Note: the PDK is modified. The flow below ran on ASAP7 with modified .lib files, in which the cells' delays, pin capacitances and power were randomly rescaled. The results are therefore not those of the original ASAP7. The other PDK files (.lef, .gds, wire RC) are unchanged.

<file path="config.mk">
export PLATFORM = asap7
export DESIGN_NAME = clk_div_multi
export DESIGN_NICKNAME = d
export VERILOG_FILES = /design/src/rtl/clk_div_multi.sv
export SDC_FILE = /design/constraint.sdc
export NUM_CORES = 1
export LEC_CHECK = 0
export BC_NLDM_LIB_FILES = /design/modified/asap7sc7p5t_AO_RVT_FF_nldm_211120.lib /design/modified/asap7sc7p5t_INVBUF_RVT_FF_nldm_220122.lib /design/modified/asap7sc7p5t_OA_RVT_FF_nldm_211120.lib /design/modified/asap7sc7p5t_SIMPLE_RVT_FF_nldm_211120.lib /design/modified/asap7sc7p5t_SEQ_RVT_FF_nldm_220123.lib
export BUFFER_PORTS_ARGS = -buffer_cell BUFx3_ASAP7_75t_R
export CORE_ASPECT_RATIO = 0.7
export CORE_UTILIZATION = 60
export CORNER = BC
export DETAILED_ROUTE_END_ITERATION = 8
export PLACE_DENSITY = 0.81
export RECOVER_POWER = 50
export SYNTH_ARGS = -nofsm -noshare
export SYNTH_HDL_FRONTEND = slang
export SYNTH_SLANG_ARGS = --single-unit
</file>
<file path="constraint.sdc">
# times in ps, capacitances in fF
create_clock -name Ref_CLK -period 723 [get_ports Ref_CLK]
set_clock_uncertainty 5 [all_clocks]
set_input_delay 144.6 -clock Ref_CLK [delete_from_list [all_inputs] [get_ports Ref_CLK]]
set_output_delay 144.6 -clock Ref_CLK [all_outputs]
set_load 0.5 [all_outputs]
</file>
<file path="src/rtl/clk_div_multi.sv">
// -----------------------------------------------------------------------------
// clk_div_multi
//
// Multi-channel programmable integer clock divider. Each of CH channels
// produces its own divided clock from Ref_CLK:
//   * ratio R >= 2 : divided clock, high = R>>1 cycles, low = R - (R>>1)
//   * ratio R <= 1 : glitch-free bypass, Div_CLK follows Ref_CLK
// A new ratio or a disable request takes effect only at a period boundary,
// which is the end of a low phase. This means a high pulse is never truncated
// and no runt pulse is ever produced. The only exception is an asynchronous
// reset, which may cut a phase short.
//
// Optional feature macro: CLK_DIV_TICK_EN
//   When defined, the Div_Tick port exists. It gives a one-Ref_CLK-cycle
//   registered pulse at every rising edge of a divided Div_CLK. It is never
//   asserted in bypass or idle.
//
// Parameters
//   Width       width of each channel's ratio field
//   CH          number of independent channels
// Ports
//   Ref_CLK     reference clock. All state uses the rising edge, except the
//               bypass-select flop, which uses the falling edge.
//   RST         asynchronous, active-low reset
//   CLK_EN      per-channel enable request
//   div_ratio   packed ratios; channel k uses bits [k*Width +: Width]
//   Div_CLK     divided or bypassed clock per channel
//   Div_Active  1 while the channel is running (divided or bypass), registered
//   Div_Tick    (CLK_DIV_TICK_EN only) pulse coincident with each divided rise
// -----------------------------------------------------------------------------
module clk_div_multi #(
    parameter int Width = 8,
    parameter int CH    = 2
) (
    input  logic                  Ref_CLK,
    input  logic                  RST,
    input  logic [CH-1:0]         CLK_EN,
    input  logic [CH*Width-1:0]   div_ratio,
    output logic [CH-1:0]         Div_CLK,
    output logic [CH-1:0]         Div_Active
`ifdef CLK_DIV_TICK_EN
    ,
    output logic [CH-1:0]         Div_Tick
`endif
);

    typedef enum logic [1:0] {
        S_IDLE = 2'd0,
        S_DIV  = 2'd1,
        S_BYP  = 2'd2
    } state_t;

    localparam logic [Width-1:0] RATIO_ONE = Width'(1);

    genvar k;
    generate
        for (k = 0; k < CH; k++) begin : g_ch
            state_t           r_state;
            logic [Width-1:0] r_rs;       // shadow ratio for the running period
            logic [Width-1:0] r_cnt;      // cycle count within the current phase
            logic             r_q;        // divided-clock flop
            logic             r_bsel;     // bypass select, falling-edge domain
            logic             r_active;

            logic [Width-1:0] w_ratio;
            logic [Width-1:0] w_hi_len;
            logic [Width-1:0] w_lo_len;
            logic [Width-1:0] w_new_lo_len;
            logic             w_new_div;
            logic             w_hi_end;
            logic             w_boundary;
            logic             w_q_set;

            assign w_ratio      = div_ratio[k*Width +: Width];
            assign w_hi_len     = r_rs >> 1;
            assign w_lo_len     = r_rs - w_hi_len;
            assign w_new_lo_len = w_ratio - (w_ratio >> 1);
            assign w_new_div    = (w_ratio > RATIO_ONE);

            // Phase ends are decoded from the shadow ratio, so a ratio that
            // changes mid-period cannot disturb the running period.
            assign w_hi_end   = (r_state == S_DIV) && r_q
                                && (r_cnt == w_hi_len - RATIO_ONE);
            assign w_boundary = (r_state == S_DIV) && !r_q
                                && (r_cnt == w_lo_len - RATIO_ONE);

            // q rises at enable from idle, or at a boundary that reloads a
            // divided ratio. Leaving bypass deliberately does not set q.
            assign w_q_set = CLK_EN[k] && w_new_div
                             && ((r_state == S_IDLE) || w_boundary);

            // NOTE: all state below is updated with non-blocking assignments, so
            // every flop samples values from before the edge. Blocking '=' here
            // would make the result depend on statement order.
            always_ff @(posedge Ref_CLK or negedge RST) begin
                if (!RST) begin
                    r_state  <= S_IDLE;
                    r_rs     <= '0;
                    r_cnt    <= '0;
                    r_q      <= 1'b0;
                    r_active <= 1'b0;
                end else begin
                    case (r_state)
                        S_IDLE: begin
                            if (CLK_EN[k]) begin
                                r_rs     <= w_ratio;
                                r_cnt    <= '0;
                                r_active <= 1'b1;
                                if (w_new_div) begin
                                    r_state <= S_DIV;
                                    r_q     <= 1'b1;
                                end else begin
                                    r_state <= S_BYP;
                                end
                            end
                        end

                        S_DIV: begin
                            if (w_hi_end) begin
                                r_q   <= 1'b0;
                                r_cnt <= '0;
                            end else if (w_boundary) begin
                                r_cnt <= '0;
                                if (!CLK_EN[k]) begin
                                    r_state  <= S_IDLE;
                                    r_active <= 1'b0;
                                end else begin
                                    r_rs <= w_ratio;
                                    if (w_new_div) begin
                                        r_q <= 1'b1;
                                    end else begin
                                        r_state <= S_BYP;
                                    end
                                end
                            end else begin
                                r_cnt <= r_cnt + RATIO_ONE;
                            end
                        end

                        S_BYP: begin
                            if (!CLK_EN[k]) begin
                                r_state  <= S_IDLE;
                                r_active <= 1'b0;
                            end else if (w_new_div) begin
                                // Hold q low for one cycle. Preloading the
                                // count to the last low-phase cycle makes the
                                // next edge a normal period boundary, and the
                                // first divided rise happens there.
                                r_state <= S_DIV;
                                r_rs    <= w_ratio;
                                r_cnt   <= w_new_lo_len - RATIO_ONE;
                            end
                        end

                        default: begin
                            r_state  <= S_IDLE;
                            r_cnt    <= '0;
                            r_q      <= 1'b0;
                            r_active <= 1'b0;
                        end
                    endcase
                end
            end

            // The select changes only while Ref_CLK is low. At that time both
            // mux inputs are low (q is always 0 around bypass), so switching
            // in or out of bypass cannot produce a partial pulse. The
            // asynchronous clear forces Div_CLK low at once during reset.
            always_ff @(negedge Ref_CLK or negedge RST) begin
                if (!RST) begin
                    r_bsel <= 1'b0;
                end else begin
                    r_bsel <= (r_state == S_BYP);
                end
            end

            assign Div_CLK[k]    = r_bsel ? Ref_CLK : r_q;
            assign Div_Active[k] = r_active;

`ifdef CLK_DIV_TICK_EN
            logic r_tick;

            always_ff @(posedge Ref_CLK or negedge RST) begin
                if (!RST) begin
                    r_tick <= 1'b0;
                end else begin
                    r_tick <= w_q_set;
                end
            end

            assign Div_Tick[k] = r_tick;
`endif
        end
    endgenerate

endmodule

</file>
<file path="asap7_excerpts/config.mk">
# Some lines of asap7/config.mk
# The design's config.mk overrides what is set with ?=.
export DONT_USE_CELLS          = *x1p*_ASAP7* *xp*_ASAP7*
export DONT_USE_CELLS          += SDF* ICG*
export IO_PLACER_H             ?= M4
export IO_PLACER_V             ?= M5
export PLACE_DENSITY ?= 0.60
export MIN_ROUTING_LAYER       ?= M2
export MIN_CLK_ROUTING_LAYER   ?= M4
export MAX_ROUTING_LAYER       ?= M7
</file>
<file path="asap7_excerpts/tech.lef">
# Some lines of asap7/lef/asap7_tech_1x_201209.lef
LAYER M2
  TYPE ROUTING ;
  DIRECTION HORIZONTAL ;
  WIDTH 0.018 ;
  PITCH 0.045 0.036 ;
END M2
LAYER M3
  TYPE ROUTING ;
  DIRECTION VERTICAL ;
  PITCH 0.036 ;
  WIDTH 0.018 ;
END M3
LAYER M4
  TYPE ROUTING ;
  DIRECTION HORIZONTAL ;
  PITCH 0.048 ;
  WIDTH 0.024 ;
END M4
LAYER M5
  TYPE ROUTING ;
  DIRECTION VERTICAL ;
  PITCH 0.048 ;
  WIDTH 0.024 ;
END M5
LAYER M6
  TYPE ROUTING ;
  DIRECTION HORIZONTAL ;
  PITCH 0.064 ;
  WIDTH 0.032 ;
END M6
LAYER M7
  TYPE ROUTING ;
  DIRECTION VERTICAL ;
  PITCH 0.064 ;
  WIDTH 0.032 ;
  TYPE ROUTING ;
  DIRECTION VERTICAL ;
END M7
# Some lines of asap7/lef/asap7sc7p5t_28_R_1x_220121a.lef
SITE asap7sc7p5t
  CLASS CORE ;
  SIZE 0.054 BY 0.270 ;
END asap7sc7p5t
</file>
<file path="asap7_excerpts/setRC.tcl">
# Some lines of asap7/setRC.tcl
# Resistance in kohm and capacitance in fF, per um of wire. Final timing uses extracted values instead.
set_layer_rc -layer M2 -resistance 4.62311E-02 -capacitance 1.84542E-01
set_layer_rc -layer M3 -resistance 3.63251E-02 -capacitance 1.53955E-01
set_layer_rc -layer M4 -resistance 2.03083E-02 -capacitance 1.89434E-01
set_layer_rc -layer M5 -resistance 1.93005E-02 -capacitance 1.71593E-01
set_layer_rc -layer M6 -resistance 1.18619E-02 -capacitance 1.76146E-01
set_layer_rc -layer M7 -resistance 1.25311E-02 -capacitance 1.47030E-01
set_wire_rc -signal -resistance 3.23151E-02 -capacitance 1.73323E-01
set_wire_rc -clock -resistance 5.13971E-02 -capacitance 1.44549E-01
</file>
<file path="asap7_excerpts/modified/cells.lib">
/* Modified .lib (not the original ASAP7 values) */
/* Excerpt of the modified library that the flow read. Cells: for some kinds of gate, the type with
   the most instances after synthesis of the first run. The tables are samples, cut to their first
   index points. All files have the units and conditions of the first. Everything else is left out.
   */
/* /design/modified/asap7sc7p5t_AO_RVT_FF_nldm_211120.lib (modified) */
library (asap7sc7p5t_AO_RVT_FF_nldm_211120) {
  delay_model : table_lookup;
  capacitive_load_unit (1,ff);
  leakage_power_unit : "1pW";
  time_unit : "1ps";
  voltage_unit : "1V";
  nom_voltage : 0.77;
  lu_table_template (delay_template_7x7_x1) {
    variable_1 : input_net_transition;
    variable_2 : total_output_net_capacitance;
  }
  cell (AO21x1_ASAP7_75t_R) {
    area : 0.08748;
    leakage_power () {
      value : 110.72;
    }
    pin (Y) {
      direction : output;
      function : "(A1 * A2) + (B)";
      timing () {
        related_pin : "A1";
        timing_sense : positive_unate;
        timing_type : combinational;
        cell_rise (delay_template_7x7_x1) {
          index_1 ("5, 10");
          index_2 ("0.72, 1.44");
          values ( \
            "11.3211, 13.4096", \
            "12.1272, 14.2191" \
          );
        }
      }
    }
    pin (A1) {
      direction : input;
      capacitance : 0.595208;
    }
    pin (A2) {
      direction : input;
      capacitance : 0.608806;
    }
    pin (B) {
      direction : input;
      capacitance : 0.609084;
    }
  }
}
/* /design/modified/asap7sc7p5t_INVBUF_RVT_FF_nldm_220122.lib (modified) */
library (asap7sc7p5t_INVBUF_RVT_FF_nldm_211120) {
  lu_table_template (delay_template_7x7_x1) {
    variable_1 : input_net_transition;
    variable_2 : total_output_net_capacitance;
  }
  cell (BUFx6f_ASAP7_75t_R) {
    area : 0.1458;
    leakage_power () {
      value : 339.209;
    }
    pin (Y) {
      direction : output;
      function : "A";
      timing () {
        related_pin : "A";
        timing_sense : positive_unate;
        timing_type : combinational;
        cell_rise (delay_template_7x7_x1) {
          index_1 ("5, 10");
          index_2 ("2.88, 5.76");
          values ( \
            "14.0863, 16.2267", \
            "16.0716, 18.2011" \
          );
        }
      }
    }
    pin (A) {
      direction : input;
      capacitance : 1.29317;
    }
  }
  cell (INVx1_ASAP7_75t_R) {
    area : 0.04374;
    leakage_power () {
      value : 39.7918;
    }
    pin (Y) {
      direction : output;
      function : "!A";
      timing () {
        related_pin : "A";
        timing_sense : negative_unate;
        timing_type : combinational;
        cell_rise (delay_template_7x7_x1) {
          index_1 ("5, 10, 20");
          index_2 ("0.72, 1.44");
          values ( \
            "5.61139, 7.74504", \
            "7.20825, 9.56193", \
            "9.46811, 12.5945" \
          );
        }
      }
    }
    pin (A) {
      direction : input;
      capacitance : 0.519624;
    }
  }
}
/* /design/modified/asap7sc7p5t_OA_RVT_FF_nldm_211120.lib (modified) */
library (asap7sc7p5t_OA_RVT_FF_nldm_211120) {
  lu_table_template (delay_template_7x7_x1) {
    variable_1 : input_net_transition;
    variable_2 : total_output_net_capacitance;
  }
  power_lut_template (power_template_7x7_x1) {
    variable_1 : input_transition_time;
    variable_2 : total_output_net_capacitance;
  }
  cell (OA21x2_ASAP7_75t_R) {
    area : 0.10206;
    leakage_power () {
      value : 152.727;
    }
    pin (Y) {
      direction : output;
      function : "(A1 * B) + (A2 * B)";
      timing () {
        related_pin : "A1";
        timing_sense : positive_unate;
        timing_type : combinational;
        cell_rise (delay_template_7x7_x1) {
          index_1 ("5, 10");
          index_2 ("1.44, 2.88");
          values ( \
            "13.8865, 16.1333", \
            "15.184, 17.4314" \
          );
        }
      }
      internal_power () {
        related_pin : "B";
        when : "(!A1 * A2)";
        rise_power (power_template_7x7_x1) {
          index_1 ("5, 10");
          index_2 ("1.44, 2.88, 5.76");
          values ( \
            "0.141504, 0.148052, 0.15535", \
            "0.137659, 0.143773, 0.151458" \
          );
        }
      }
    }
    pin (A1) {
      direction : input;
      capacitance : 0.513236;
    }
    pin (A2) {
      direction : input;
      capacitance : 0.538247;
    }
    pin (B) {
      direction : input;
      capacitance : 0.528146;
    }
  }
}
/* /design/modified/asap7sc7p5t_SIMPLE_RVT_FF_nldm_211120.lib (modified) */
library (asap7sc7p5t_SIMPLE_RVT_FF_nldm_250407) {
  lu_table_template (delay_template_7x7) {
    variable_1 : input_net_transition;
    variable_2 : total_output_net_capacitance;
  }
  power_lut_template (power_template_7x7) {
    variable_1 : input_transition_time;
    variable_2 : total_output_net_capacitance;
  }
  cell (AND3x1_ASAP7_75t_R) {
    area : 0.08748;
    cell_leakage_power : 88.9856;
    leakage_power () {
      value : 88.9856;
    }
    pin (Y) {
      direction : output;
      function : "(A * B * C)";
      timing () {
        related_pin : "A";
        timing_sense : positive_unate;
        timing_type : combinational;
        cell_rise (delay_template_7x7) {
          index_1 ("5, 10");
          index_2 ("0.72, 1.44");
          values ( \
            "15.7137, 18.2676", \
            "16.9664, 19.5061" \
          );
        }
      }
    }
    pin (A) {
      direction : input;
      capacitance : 0.470392;
    }
    pin (B) {
      direction : input;
      capacitance : 0.440962;
    }
    pin (C) {
      direction : input;
      capacitance : 0.4647;
    }
  }
  cell (MAJx2_ASAP7_75t_R) {
    area : 0.13122;
    cell_leakage_power : 193.279;
    leakage_power () {
      value : 193.279;
    }
    pin (Y) {
      direction : output;
      function : "(A * B) + (A * C) + (B * C)";
      timing () {
        related_pin : "A";
        timing_sense : positive_unate;
        timing_type : combinational;
        cell_rise (delay_template_7x7) {
          index_1 ("5, 10, 20");
          index_2 ("1.44, 2.88");
          values ( \
            "13.3966, 15.4693", \
            "14.561, 16.6304", \
            "16.8642, 18.9274" \
          );
        }
      }
    }
    pin (A) {
      direction : input;
      capacitance : 0.673291;
    }
    pin (B) {
      direction : input;
      capacitance : 1.27571;
    }
    pin (C) {
      direction : input;
      capacitance : 1.0986;
    }
  }
  cell (NAND2x1_ASAP7_75t_R) {
    area : 0.08748;
    cell_leakage_power : 56.9578;
    leakage_power () {
      value : 56.9578;
    }
    pin (Y) {
      direction : output;
      function : "(!A) + (!B)";
      timing () {
        related_pin : "A";
        timing_sense : negative_unate;
        timing_type : combinational;
        cell_rise (delay_template_7x7) {
          index_1 ("5, 10");
          index_2 ("0.72, 1.44, 2.88");
          values ( \
            "7.36719, 9.26934, 12.9668", \
            "8.92428, 10.8378, 14.5605" \
          );
        }
      }
      internal_power () {
        related_pin : "B";
        rise_power (power_template_7x7) {
          index_1 ("5, 10");
          index_2 ("0.72, 1.44, 2.88");
          values ( \
            "0.160575, 0.17556, 0.189272", \
            "0.146454, 0.159455, 0.174578" \
          );
        }
      }
    }
    pin (A) {
      direction : input;
      capacitance : 1.03582;
    }
    pin (B) {
      direction : input;
      capacitance : 1.03733;
    }
  }
  cell (NOR2x1_ASAP7_75t_R) {
    area : 0.08748;
    cell_leakage_power : 41.7443;
    leakage_power () {
      value : 41.7443;
    }
    pin (Y) {
      direction : output;
      function : "(!A * !B)";
      timing () {
        related_pin : "A";
        timing_sense : negative_unate;
        timing_type : combinational;
        cell_rise (delay_template_7x7) {
          index_1 ("5, 10, 20");
          index_2 ("0.72, 1.44");
          values ( \
            "6.0407, 7.72253", \
            "7.12574, 8.86125", \
            "8.52362, 10.5928" \
          );
        }
      }
    }
    pin (A) {
      direction : input;
      capacitance : 1.08944;
    }
    pin (B) {
      direction : input;
      capacitance : 1.10419;
    }
  }
  cell (OR3x1_ASAP7_75t_R) {
    area : 0.08748;
    cell_leakage_power : 69.1664;
    leakage_power () {
      value : 69.1664;
    }
    pin (Y) {
      direction : output;
      function : "(A) + (B) + (C)";
      timing () {
        related_pin : "A";
        timing_sense : positive_unate;
        timing_type : combinational;
        cell_rise (delay_template_7x7) {
          index_1 ("5, 10, 20");
          index_2 ("0.72, 1.44, 2.88");
          values ( \
            "8.18813, 9.8942, 13.092", \
            "9.3416, 11.0498, 14.2537", \
            "10.9172, 12.65, 15.8977" \
          );
        }
      }
    }
    pin (A) {
      direction : input;
      capacitance : 0.522956;
    }
    pin (B) {
      direction : input;
      capacitance : 0.49055;
    }
    pin (C) {
      direction : input;
      capacitance : 0.517014;
    }
  }
  cell (TIEHIx1_ASAP7_75t_R) {
    area : 0.04374;
    cell_leakage_power : 1.08971;
    leakage_power () {
      value : 1.08971;
    }
    pin (H) {
      direction : output;
      function : "1";
    }
  }
  cell (XNOR2x2_ASAP7_75t_R) {
    area : 0.16038;
    cell_leakage_power : 126.579;
    leakage_power () {
      value : 126.579;
    }
    pin (Y) {
      direction : output;
      function : "(A * B) + (!A * !B)";
      timing () {
        related_pin : "A";
        timing_sense : non_unate;
        timing_type : combinational;
        cell_rise (delay_template_7x7) {
          index_1 ("5, 10, 20");
          index_2 ("1.44, 2.88, 5.76");
          values ( \
            "17.625, 19.5523, 23.0125", \
            "18.6071, 20.539, 23.9957", \
            "20.326, 22.2554, 25.721" \
          );
        }
      }
    }
    pin (A) {
      direction : input;
      capacitance : 0.974016;
    }
    pin (B) {
      direction : input;
      capacitance : 0.912906;
    }
  }
}
/* /design/modified/asap7sc7p5t_SEQ_RVT_FF_nldm_220123.lib (modified) */
library (asap7sc7p5t_SEQ_RVT_FF_nldm_220123) {
  lu_table_template (delay_template_7x7) {
    variable_1 : input_net_transition;
    variable_2 : total_output_net_capacitance;
  }
  power_lut_template (passive_power_template_7x1) {
    variable_1 : input_transition_time;
  }
  cell (DFFASRHQNx1_ASAP7_75t_R) {
    area : 0.37908;
    leakage_power () {
      value : 156.35;
    }
    pin (QN) {
      direction : output;
      function : "IQN";
      timing () {
        related_pin : "CLK";
        timing_sense : non_unate;
        timing_type : rising_edge;
        cell_rise (delay_template_7x7) {
          index_1 ("5, 10");
          index_2 ("0.72, 1.44, 2.88");
          values ( \
            "41.3772, 45.3329, 51.862", \
            "43.0741, 47.0411, 53.5734" \
          );
        }
      }
    }
    pin (CLK) {
      direction : input;
      capacitance : 0.362269;
      internal_power () {
        when : "(!D * !RESETN * !SETN * !QN)";
        rise_power (passive_power_template_7x1) {
          index_1 ("5, 10");
          values ( \
            "0.24753, 0.243948" \
          );
        }
      }
    }
    pin (D) {
      direction : input;
      capacitance : 0.448869;
    }
    pin (RESETN) {
      direction : input;
      capacitance : 0.578094;
    }
    pin (SETN) {
      direction : input;
      capacitance : 0.838411;
    }
    ff (IQN,IQNN) {
      clear : "!SETN";
      clocked_on : "CLK";
      next_state : "!D";
      preset : "!RESETN";
    }
  }
}
</file>
(results with the modified .lib)
=== Use of the excerpt's cells after synthesis of the first run ===
{| class="wikitable"
|+ Cells by type
! library cell !! count !! area of all instances (sq um)
|-
| NAND2x1 || 45 || 3.937
|-
| DFFASRHQNx1 || 42 || 15.921
|-
| OA21x2 || 33 || 3.368
|-
| INVx1 || 31 || 1.356
|-
| AO21x1 || 26 || 2.274
|-
| AND3x1 || 20 || 1.750
|-
| XNOR2x2 || 19 || 3.047
|-
| OR3x1 || 16 || 1.400
|-
| BUFx6f || 9 || 1.312
|-
| NOR2x1 || 7 || 0.612
|-
| MAJx2 || 2 || 0.262
|-
| TIEHIx1 || 1 || 0.044
|-
| other types (35) || 138 || 16.898
|-
| all cells || 389 || 52.182
|}

(results with the modified .lib)
==> key figures, run 1 <==
Status
  – Status: finished, final reports clean

Layout
  – Layout Nets: roughly 460
  – # diodes: 0
  – Final core occ: 66.4%
  – Leading cell type in the layout, fill and taps excluded: NAND2x1
  – Layout cell share with drive strength beyond 1: 32.1%
  – Commonest non-fill, non-tap cells in the layout: 45 x NAND2x1, 42 x DFFASRHQNx1, 42 x TIEHIx1
  – Area Growth Syn to Fin: 6.43%

Routing
  – Avg Vias per Cell: between 7 and 8
  – Routed vias: 3762
  – 1st-iter DRT viols: 106
  – Residual DRC count: 0
  – Final Routed Wirelength: around 1000 um
  – Avg WL per Cell: about 2.0 um
  – Drt first pass iters: 4
  – Routed wl M4: 142 um
  – Post-route ant nets: 0
  – M2 wire length: just over 400 um
  – WL M3: approximately 420 um

Synthesis
  – Warnings from Yosys: 1
  – Cells after Synth: 389
  – Compound-Gate Fraction of Synth Area: 23.6%
  – Largest family of logic cells by synthesized area: simple AND/OR/NAND/NOR gates
  – Synthesized area: 52.2 um^2
  – #FFs+latches synth: 42
  – Post-synthesis async set-or-reset flop share: 100%
  – Post-synthesis adder-cell area fraction: less than 1%
  – Synth Flop Type: DFFASRHQNx1
  – Sequential-to-total area share from yosys stat: 30.5%
  – Yosys cell types: 47
  – Mean Syn Cell Area: 0.134 um^2
  – Simple-gate share of the synthesized area: 27.5%
  – Xor and xnor fraction of the mapped netlist area: under 10%

Critical path
  – Crit-path leading delay family: flip-flops
  – Crit path from: g_ch[1].r_bsel
  – Cells along the critical path: NAND2x1, OAI21x1, BUFx3
  – CP endpoint kind: primary output
  – R2R setup slack: 217 ps
  – Crit Path Max Fanout: 2
  – Crit-path max cell delay: 50 ps
  – R2R Path Start: g_ch[0].r_state[1]
  – Reg2reg path depth: 3
  – Worst path arrival time: 511 ps
  – Crit Path Class: reg2out
  – Crit Reg-Reg Endpoint: g_ch[0].r_bsel
  – Worst endpoint required time: 573 ps
  – Buf+Inv Stages, Crit Path: 1
  – Worst setup SP type: register
  – Slowest CP cell: DFFASRHQNx1

Placed design
  – Gp weighted congestion: 0.578
  – Final HPWL DP: 783 um
  – I/O Buffers: 23
  – Dpl ws: 130 ps

Floorplanning
  – I/O pin cnt: 24
  – FP Rows: 28
  – Initial core utilization: between 60% and 70%
  – Core Region: about 84 um^2
  – Height of the die: slightly below 10 um
  – Die area: 129 um^2
  – Die width: 13.1 um

STA
  – # setup viols final: 0
  – RSZ-0062 raised after global routing: false
  – Slew margin rel.: between 50% and 60%
  – Final Worst Setup Slack: 62.8 ps
  – Max-slew violation count: 0
  – Slew @ Worst Pin: 130 ps
  – Final hold vios: 0
  – Setup TNS: 0 ps

Min path
  – Hold Path Cell Cnt: 1
  – Hold Path Origin: g_ch[1].r_cnt[2]
  – HP Class: reg2reg
  – Min-Delay Endpoint: g_ch[1].r_cnt[2]

Pwr
  – Power Density: 8600 nW/um^2
  – P_int: about 0.00027 W
  – Sw Ratio: between 40 and 50%
  – Combinational fraction of design power: 56.3%
  – Leak Pwr: between 30 and 40 nW
  – Seq pwr share: approximately a third
  – Sw power: 0.000211 W
  – Clock power frac: 8.3%
  – Peak supply drop: 0.00287 V

Run
  – Max Cap Violations: 0

GRT
  – GRT Util Overall: 9.51%
  – Vias in the first global route: between 3000 and 4000
  – First-pass GRT wire length: 1620 um
  – Grt total ovfl: 0
  – Largest net degree at the start of global routing: 43

CTS
  – CTS root buf: BUFx4
  – CTS buffer count: 5
  – Clock latency on the worst-skew pair: 53 ps
  – Post-cts sizing count: 0
  – CTS tree: done
  – Post-CTS setup buffers: 0
  – Worst-path clk slew: 19 ps
  – Longest Clk Path Bufs: 2
  – Cts hold-fix bufs: 0
  – # H-tree levels: 2
worst reg2reg max path, delay by kind of cell, from the launching register on:
family	cells	stage delay [ps]
flops	1	68
buf+inv	2	44
simple gates	1	19
how the worst max path moves through the flow:
stage	to	slack [ps]	cells after the start
6_report	Div_CLK[1]	63	3
5_1_grt	Div_CLK[1]	56	3
4_1_cts	Div_CLK[1]	63	3
3_5_place_dp	Div_CLK[0]	130	3
3_3_place_gp	Div_CLK[1]	130	3
2_1_floorplan	Div_CLK[0]	147	2
sequential cells by signal, summed over array words and instances, names as in the netlist:
name / cells
g_ch.r_cnt: 16
g_ch.r_rs: 16
g_ch.r_state: 4
g_ch.r_active: 2
g_ch.r_bsel: 2
g_ch.r_q: 2
cell families after synthesis:
family                   count (synthesis)
buffers and inverters                   55
flip-flops                              42
AO/OA/AOI/OAI                          110
adder cells (fa/ha/maj)                  2
XOR/XNOR                                32
other                                    1
AND/OR/NAND/NOR                        147
routing by layer:
layer / up-vias / part of all wire (%) / track usage, %
M7: - / 0 / 0
M6: 0 / 0 / 0
M5: 0 / 2.2 / 1.95
M4: 23 / 14 / 3.36
M3: 251 / 42 / 15.3
M2: 2070 / 41 / 26.1
M1: 1418 / - / -
final cells by class:
type                    count  area (um^2)
clock inverters             6        0.262
flip-flops and latches     42         15.9
clock buffers               7        0.685
repair buffers             21         1.82
tie cells                  42         1.84
fillers                   452         28.2
well taps                  56         1.63
inverters                  30         1.31
multi-input cells         291         32.1
power by group through the flow:
stage	registers [W]	clock network (W)	logic, W
3_5_place_dp	0.000169	0.00000432	0.000267
5_1_grt	0.000172	0.0000425	0.000282
4_1_cts	0.000168	0.0000402	0.000268
6_report	0.000169	0.0000397	0.000269
2_1_floorplan	0.000139	0.00000309	0.000273
3_3_place_gp	0.000168	0.00000432	0.000262
stage by stage:
stage	cell area (um^2)	total power [W]	instances	hold WS [ps]
after floorplan	54.0	0.000415	430	39.5
after global placement	54.8	0.000435	485	42.7
after detailed placement	54.8	0.000441	485	42.6
after CTS	55.5	0.000476	495	43.0
after global routing	55.5	0.000496	495	44.4
final	55.5	0.000478	495	42.8
cells in the mapped netlist, drive strengths merged, types with 4 or more instances:
cell	number	area share (%)
XNOR2	20	6.2
OAI21	11	2.5
AO221	5	1.5
NOR3	4	1.2
DFFASRHQN	42	31
BUF	24	5.4
NAND2	45	7.5
NOR2	7	1.2
OR3	17	2.9
OR4	11	2.2
AND4	9	1.9
AND3	20	3.4
NAND3	4	1.5
XOR2	12	3.7
AND5	4	1.2
AO32	5	1.1
OR2	12	2.1
INV	31	2.6
AND2	12	2.0
AOI21	10	2.2
OA21	33	6.5
AO21	26	4.4
OA211	8	1.8
No activity file was read; power rests on OpenSTA's default activity.
==> run 2: changes to the inputs <==
CORE_UTILIZATION = 30   (was 60)
PLACE_DENSITY = not set   (was 0.81)
clock period = 800 ps   (was 723 ps; I/O delays follow)
(results with the modified .lib)
==> run 2 against run 1 <==
Design area up 1.7%; largest cell class unchanged; highest routed layer unchanged; sequential power shrank 11%; core utilization decreased by 33 points; total power down 8.9%; routed wire length up 4.6%; worst hold slack barely moved; final cell count grew 5.1%; setup slack better by 21 ps; die area is 80% higher; sequential cell count unchanged.
==> key figures, run 2 (same netlist as run 1, synthesis figures left out) <==
STA
  – Fin Hold WS: 42.8 ps (+0.0443 ps)
  – Final Worst Setup Slack: 84.1 ps (+21.3 ps)
  – Final hold vios: 0 (unchanged)
  – # setup viols final: 0 (unchanged)
  – Slew margin rel.: 55.4% (-4.0 points)
  – Setup TNS: 0 ps (unchanged)
  – Slew @ Worst Pin: 143 ps (+12.7 ps)
  – Max-slew violation count: 0 (unchanged)
  – RSZ-0062 raised after global routing: false

CTS
  – CTS root buf: BUFx4
  – # H-tree levels: 2 (unchanged)
  – Cts hold-fix bufs: 0 (unchanged)
  – Longest Clk Path Bufs: 2 (unchanged)
  – Worst-path clk slew: 20 ps (about the same)
  – Post-cts sizing count: 0 (unchanged)
  – Clock latency on the worst-skew pair: 53 ps (about the same)
  – CTS tree: done
  – CTS buffer count: 5 (unchanged)
  – Post-CTS setup buffers: 0 (unchanged)

Routing
  – Avg WL per Cell: 2.01 um (-0.42%)
  – Post-route ant nets: 0 (unchanged)
  – Avg Vias per Cell: 7.13 (-6.2%)
  – Residual DRC count: 0 (unchanged)
  – 1st-iter DRT viols: 91 (-14%)
  – Final Routed Wirelength: 1040 um (+4.6%)
  – Drt first pass iters: 4 (unchanged)
  – Routed vias: 3705 (-1.5%)

Critical path
  – Worst endpoint required time: 635 ps (+62 ps)
  – Worst path arrival time: 551 ps (+40 ps)
  – R2R Path Start: g_ch[1].r_state[1]
  – Crit Path Max Fanout: 2 (unchanged)
  – Crit Path Class: reg2out
  – Crit Reg-Reg Endpoint: g_ch[1].r_bsel
  – CP endpoint kind: primary output
  – Worst setup SP type: register
  – Reg2reg path depth: 3 (unchanged)
  – R2R setup slack: 253 ps (+36 ps)

Layout
  – Layout cell share with drive strength beyond 1: 32.7% (+0.61 points)
  – # diodes: 0 (unchanged)
  – FILL cells: 804 (+78%)
  – Biggest regs: g_ch.r_cnt (16), g_ch.r_rs (16), g_ch.r_state (4)
  – Commonest non-fill, non-tap cells in the layout: 45 x NAND2x1, 42 x DFFASRHQNx1, 42 x TIEHIx1
  – Layout Nets: 459 (unchanged)
  – Leading cell type in the layout, fill and taps excluded: NAND2x1
  – Fin cells: 520 (+5.1%)
  – Final core occ: 33.3% (-33 points)
  – Area Growth Syn to Fin: 8.21%

Pwr
  – Power Density: 7700 nW/um^2 (-10%)
  – Peak supply drop: 0.00170 V (-41%)
  – Leak Pwr: 33.6 nW (+0.84%)

Floorplanning
  – Height of the die: 13.0 um (+33%)
  – Die area: 232 um^2 (+80%)
  – Die width: 17.8 um (+35%)
  – I/O pin cnt: 24 (unchanged)
  – Core Region: 170 um^2 (+100%)
  – Initial core utilization: 30.7% (-32 points)
  – FP Rows: 40 (+43%)

GRT
  – Largest net degree at the start of global routing: 43 (unchanged)
  – GRT Util Overall: 5.49% (-4.0 points)
  – Vias in the first global route: 3295 (-2.0%)
  – First-pass GRT wire length: 1660 um (+2.8%)
  – Grt total ovfl: 0 (unchanged)

Min path
  – HP Class: reg2reg
  – Min-Delay Endpoint: g_ch[1].r_cnt[2]
  – Hold Path Origin: g_ch[1].r_cnt[2]
  – Hold Path Cell Cnt: 1 (unchanged)

Placed design
  – Gp weighted congestion: 0.548 (-5.3%)
  – Dpl ws: 153 ps (+23.1 ps)
  – DP Cell Count: 509 (+4.9%)
  – Final HPWL DP: 801 um (+2.3%)
  – I/O Buffers: 23 (unchanged)

Status
  – Status: finished, final reports clean

Run
  – Max Cap Violations: 0 (unchanged)
-- run 2: worst max-delay path by stage --
| stage | start | to | slack [ps] | depth (start not counted) |
|---|---|---|---|---|
| after global routing | g_ch[0].r_bsel | Div_CLK[0] | 77 | 3 |
| after detailed placement | g_ch[0].r_bsel | Div_CLK[0] | 153 | 3 |
| after CTS | g_ch[0].r_bsel | Div_CLK[0] | 82 | 3 |
| after global placement | g_ch[0].r_bsel | Div_CLK[0] | 153 | 3 |
| final | g_ch[0].r_bsel | Div_CLK[0] | 84 | 3 |
| after floorplan | g_ch[0].r_bsel | Div_CLK[0] | 170 | 2 |
-- run 2: worst max-delay path: stages, from the launching register on --
cell,delay (ps)
DFFASRHQNx1,50
NAND2x1,12
OAI21x1,9
BUFx3,17
-- run 2: per-stage QoR --
stage / cell area [um^2] / total power, W
CTS: 56.5 / 0.000437
global placement: 55.5 / 0.000395
floorplan: 54.0 / 0.000375
global route: 56.5 / 0.000456
detailed placement: 55.5 / 0.000398
finish: 56.5 / 0.000435
-- run 2: layout make-up --
| class | instances | area, um^2 | area share, % |
|---|---|---|---|
| repair buffers | 21 | 1.82 | 3.23 |
| well taps | 80 | 2.33 | 4.13 |
| flip-flops and latches | 42 | 15.9 | 28.2 |
| clock inverters | 5 | 0.262 | 0.465 |
| multi-input cells | 291 | 32.1 | 56.8 |
| clock buffers | 9 | 0.919 | 1.63 |
| tie cells | 42 | 1.84 | 3.25 |
| inverters | 30 | 1.31 | 2.32 |
-- run 2: metal layers --
layer  track usage, %  wire (um)
M4               1.47         97
M7                  0          0
M5               1.23         20
M6                  0          0
M3               9.65        460
M2               14.5        465
-- run 2: report_power, final --
part / total, W / leakage [nW] / internal [W] / switching, W
logic: 0.000242 / 28.3 / 0.000137 / 0.000105
registers: 0.000151 / 4.06 / 0.0000919 / 0.0000590
clock network: 0.0000417 / 1.28 / 0.0000154 / 0.0000263
==> run 3: changes to the inputs <==
==> constraint.sdc (replaced) <==
# times in ps, capacitances in fF
create_clock -name Ref_CLK -period 800 [get_ports Ref_CLK]
set_clock_uncertainty 5 [all_clocks]
set_input_delay 80 -clock Ref_CLK [delete_from_list [all_inputs] [get_ports Ref_CLK]]
set_output_delay 80 -clock Ref_CLK [all_outputs]
set_load 0.5 [all_outputs]
(results with the modified .lib)
==> run 3 against run 2 <==
Clock-buffer cell count down 1; core utilization down 0.086 points; clock power down 8.2%; setup slack better by 80 ps; final cell count unchanged; worst hold slack worse by 7.6 ps; sequential power about the same; global-route usage up 0.13 points; critical path depth unchanged; design area down 0.26%.
==> key figures, run 3 (same netlist as run 1, synthesis figures left out) <==
Status
  – Status: finished, final reports clean

Layout
  – Leading cell type in the layout, fill and taps excluded: NAND2x1
  – Layout cell share with drive strength beyond 1: 32.3% (-0.45 points)
  – Multi-input gate area: 32.1 um^2 (unchanged)
  – Fin cells: 520 (unchanged)
  – # diodes: 0 (unchanged)
  – FILL cells: 824 (+2.5%)
  – Final core occ: 33.2% (-0.086 points)
  – Layout Nets: 459 (unchanged)
  – Reg area: 15.9 um^2 (unchanged)
  – Commonest non-fill, non-tap cells in the layout: 45 x NAND2x1, 42 x DFFASRHQNx1, 42 x TIEHIx1
  – Biggest regs: g_ch.r_cnt (16), g_ch.r_rs (16), g_ch.r_state (4)
  – Area Growth Syn to Fin: 7.93%

STA
  – Setup TNS: 0 ps (unchanged)
  – Slew @ Worst Pin: 139 ps (-3.32 ps)
  – Max-slew violation count: 0 (unchanged)
  – # setup viols final: 0 (unchanged)
  – RSZ-0062 raised after global routing: false
  – Final hold vios: 0 (unchanged)
  – Slew margin rel.: 56.5% (+1.0 points)

Routing
  – Routed wl M4: 112 um (+15%)
  – Post-route ant nets: 0 (unchanged)
  – 1st-iter DRT viols: 133 (+46%)
  – Final Routed Wirelength: 1070 um (+2.4%)
  – Drt first pass iters: 3 (-1)
  – Avg Vias per Cell: 7.25 (+1.7%)
  – M2 wire length: 455 um (-2.2%)
  – WL M3: 480 um (+4.3%)
  – Avg WL per Cell: 2.06 um (+2.4%)
  – Residual DRC count: 0 (unchanged)
  – Routed vias: 3768 (+1.7%)

Critical path
  – R2R setup slack: 257 ps (+4 ps)
  – Worst endpoint required time: 715 ps (+80 ps)
  – R2R Path Start: g_ch[1].r_state[1]
  – Reg2reg path depth: 3 (unchanged)
  – Crit Path Max Fanout: 2 (unchanged)
  – Worst path arrival time: 551 ps (about the same)
  – CP endpoint kind: primary output
  – Worst setup SP type: register
  – Crit Reg-Reg Endpoint: g_ch[1].r_bsel
  – Crit path from: g_ch[0].r_bsel
  – Worst Setup EP: Div_CLK[0]
  – Crit Path Class: reg2out

GRT
  – Largest net degree at the start of global routing: 43 (unchanged)
  – GRT Util Overall: 5.62% (+0.13 points)
  – Vias in the first global route: 3449 (+4.7%)
  – First-pass GRT wire length: 1700 um (+2.4%)
  – Grt total ovfl: 0 (unchanged)

Pwr
  – Leak Pwr: 33.4 nW (-0.63%)
  – Tot Pwr: 0.000432 W (-0.68%)
  – Peak supply drop: 0.00153 V (-10%)
  – Power Density: 7670 nW/um^2 (-0.42%)

CTS
  – CTS tree: done
  – Cts hold-fix bufs: 0 (unchanged)
  – CTS buffer count: 5 (unchanged)
  – Longest Clk Path Bufs: 2 (unchanged)
  – # H-tree levels: 2 (unchanged)
  – Post-CTS setup buffers: 0 (unchanged)
  – Clock latency on the worst-skew pair: 52 ps (about the same)
  – CTS root buf: BUFx4
  – Post-cts sizing count: 0 (unchanged)
  – Worst-path clk slew: 20 ps (about the same)

Run
  – Max Cap Violations: 0 (unchanged)

Min path
  – HP Class: in2reg

Floorplanning
  – Core Region: 170 um^2 (unchanged)
  – Die width: 17.8 um (unchanged)
  – I/O pin cnt: 24 (unchanged)
  – FP Rows: 40 (unchanged)
  – Initial core utilization: 30.7% (unchanged)
  – Die area: 232 um^2 (unchanged)
  – Height of the die: 13.0 um (unchanged)

Placed design
  – I/O Buffers: 23 (unchanged)
  – Final HPWL DP: 831 um (+3.8%)
  – DP Cell Count: 509 (unchanged)
  – Gp weighted congestion: 0.548 (unchanged)
run 3: metrics by stage:
| stage | instance area (um^2) | setup slack, ps | hold slack, ps |
|---|---|---|---|
| 2_1_floorplan | 54.0 | 250 | 39.5 |
| 3_3_place_gp | 55.5 | 233 | 42.8 |
| 3_5_place_dp | 55.5 | 233 | 43.0 |
| 4_1_cts | 56.4 | 160 | 30.9 |
| 5_1_grt | 56.3 | 154 | 31.8 |
| 6_report | 56.3 | 164 | 35.3 |
run 3: layout make-up:
| class | count | share of cell area (%) |
|---|---|---|
| sequential | 42 | 28.3 |
| inverter | 30 | 2.33 |
| tie | 42 | 3.26 |
| timing repair buffer | 21 | 3.18 |
| tap | 80 | 4.14 |
| clock inverter | 6 | 0.466 |
| clock buffer | 8 | 1.42 |
| multi-input combinational | 291 | 56.9 |
run 3: how the worst min path moves through the flow:
stage	endpoint	start	cells after the start
floorplan	g_ch[1].r_cnt[2]	g_ch[1].r_cnt[2]	1
global placement	g_ch[1].r_cnt[2]	g_ch[1].r_cnt[2]	1
detailed placement	g_ch[1].r_cnt[2]	g_ch[1].r_cnt[2]	1
CTS	g_ch[1].r_rs[5]	RST	1
global route	g_ch[1].r_rs[3]	div_ratio[11]	2
finish	g_ch[1].r_rs[4]	div_ratio[12]	2
run 3: layer usage:
| metal | GRT usage (%) | share of wire [%] | vias to the layer above |
|---|---|---|---|
| M1 | - | - | 1420 |
| M5 | 1.25 | 1.9 | 0 |
| M4 | 1.60 | 10 | 18 |
| M3 | 10.2 | 45 | 210 |
| M6 | 0 | 0 | 0 |
| M2 | 14.4 | 43 | 2120 |
| M7 | 0 | 0 | - |
run 3: worst max-delay path, stage by stage, from the launching register on:
cell         delay [ps]
DFFASRHQNx1          50
NAND2x1              12
OAI21x1               9
BUFx3                17
run 3: report_power, final:
group          internal [W]  switching, W
logic              0.000137      0.000107
clock network     0.0000135     0.0000249
registers         0.0000920     0.0000584
total              0.000242      0.000190
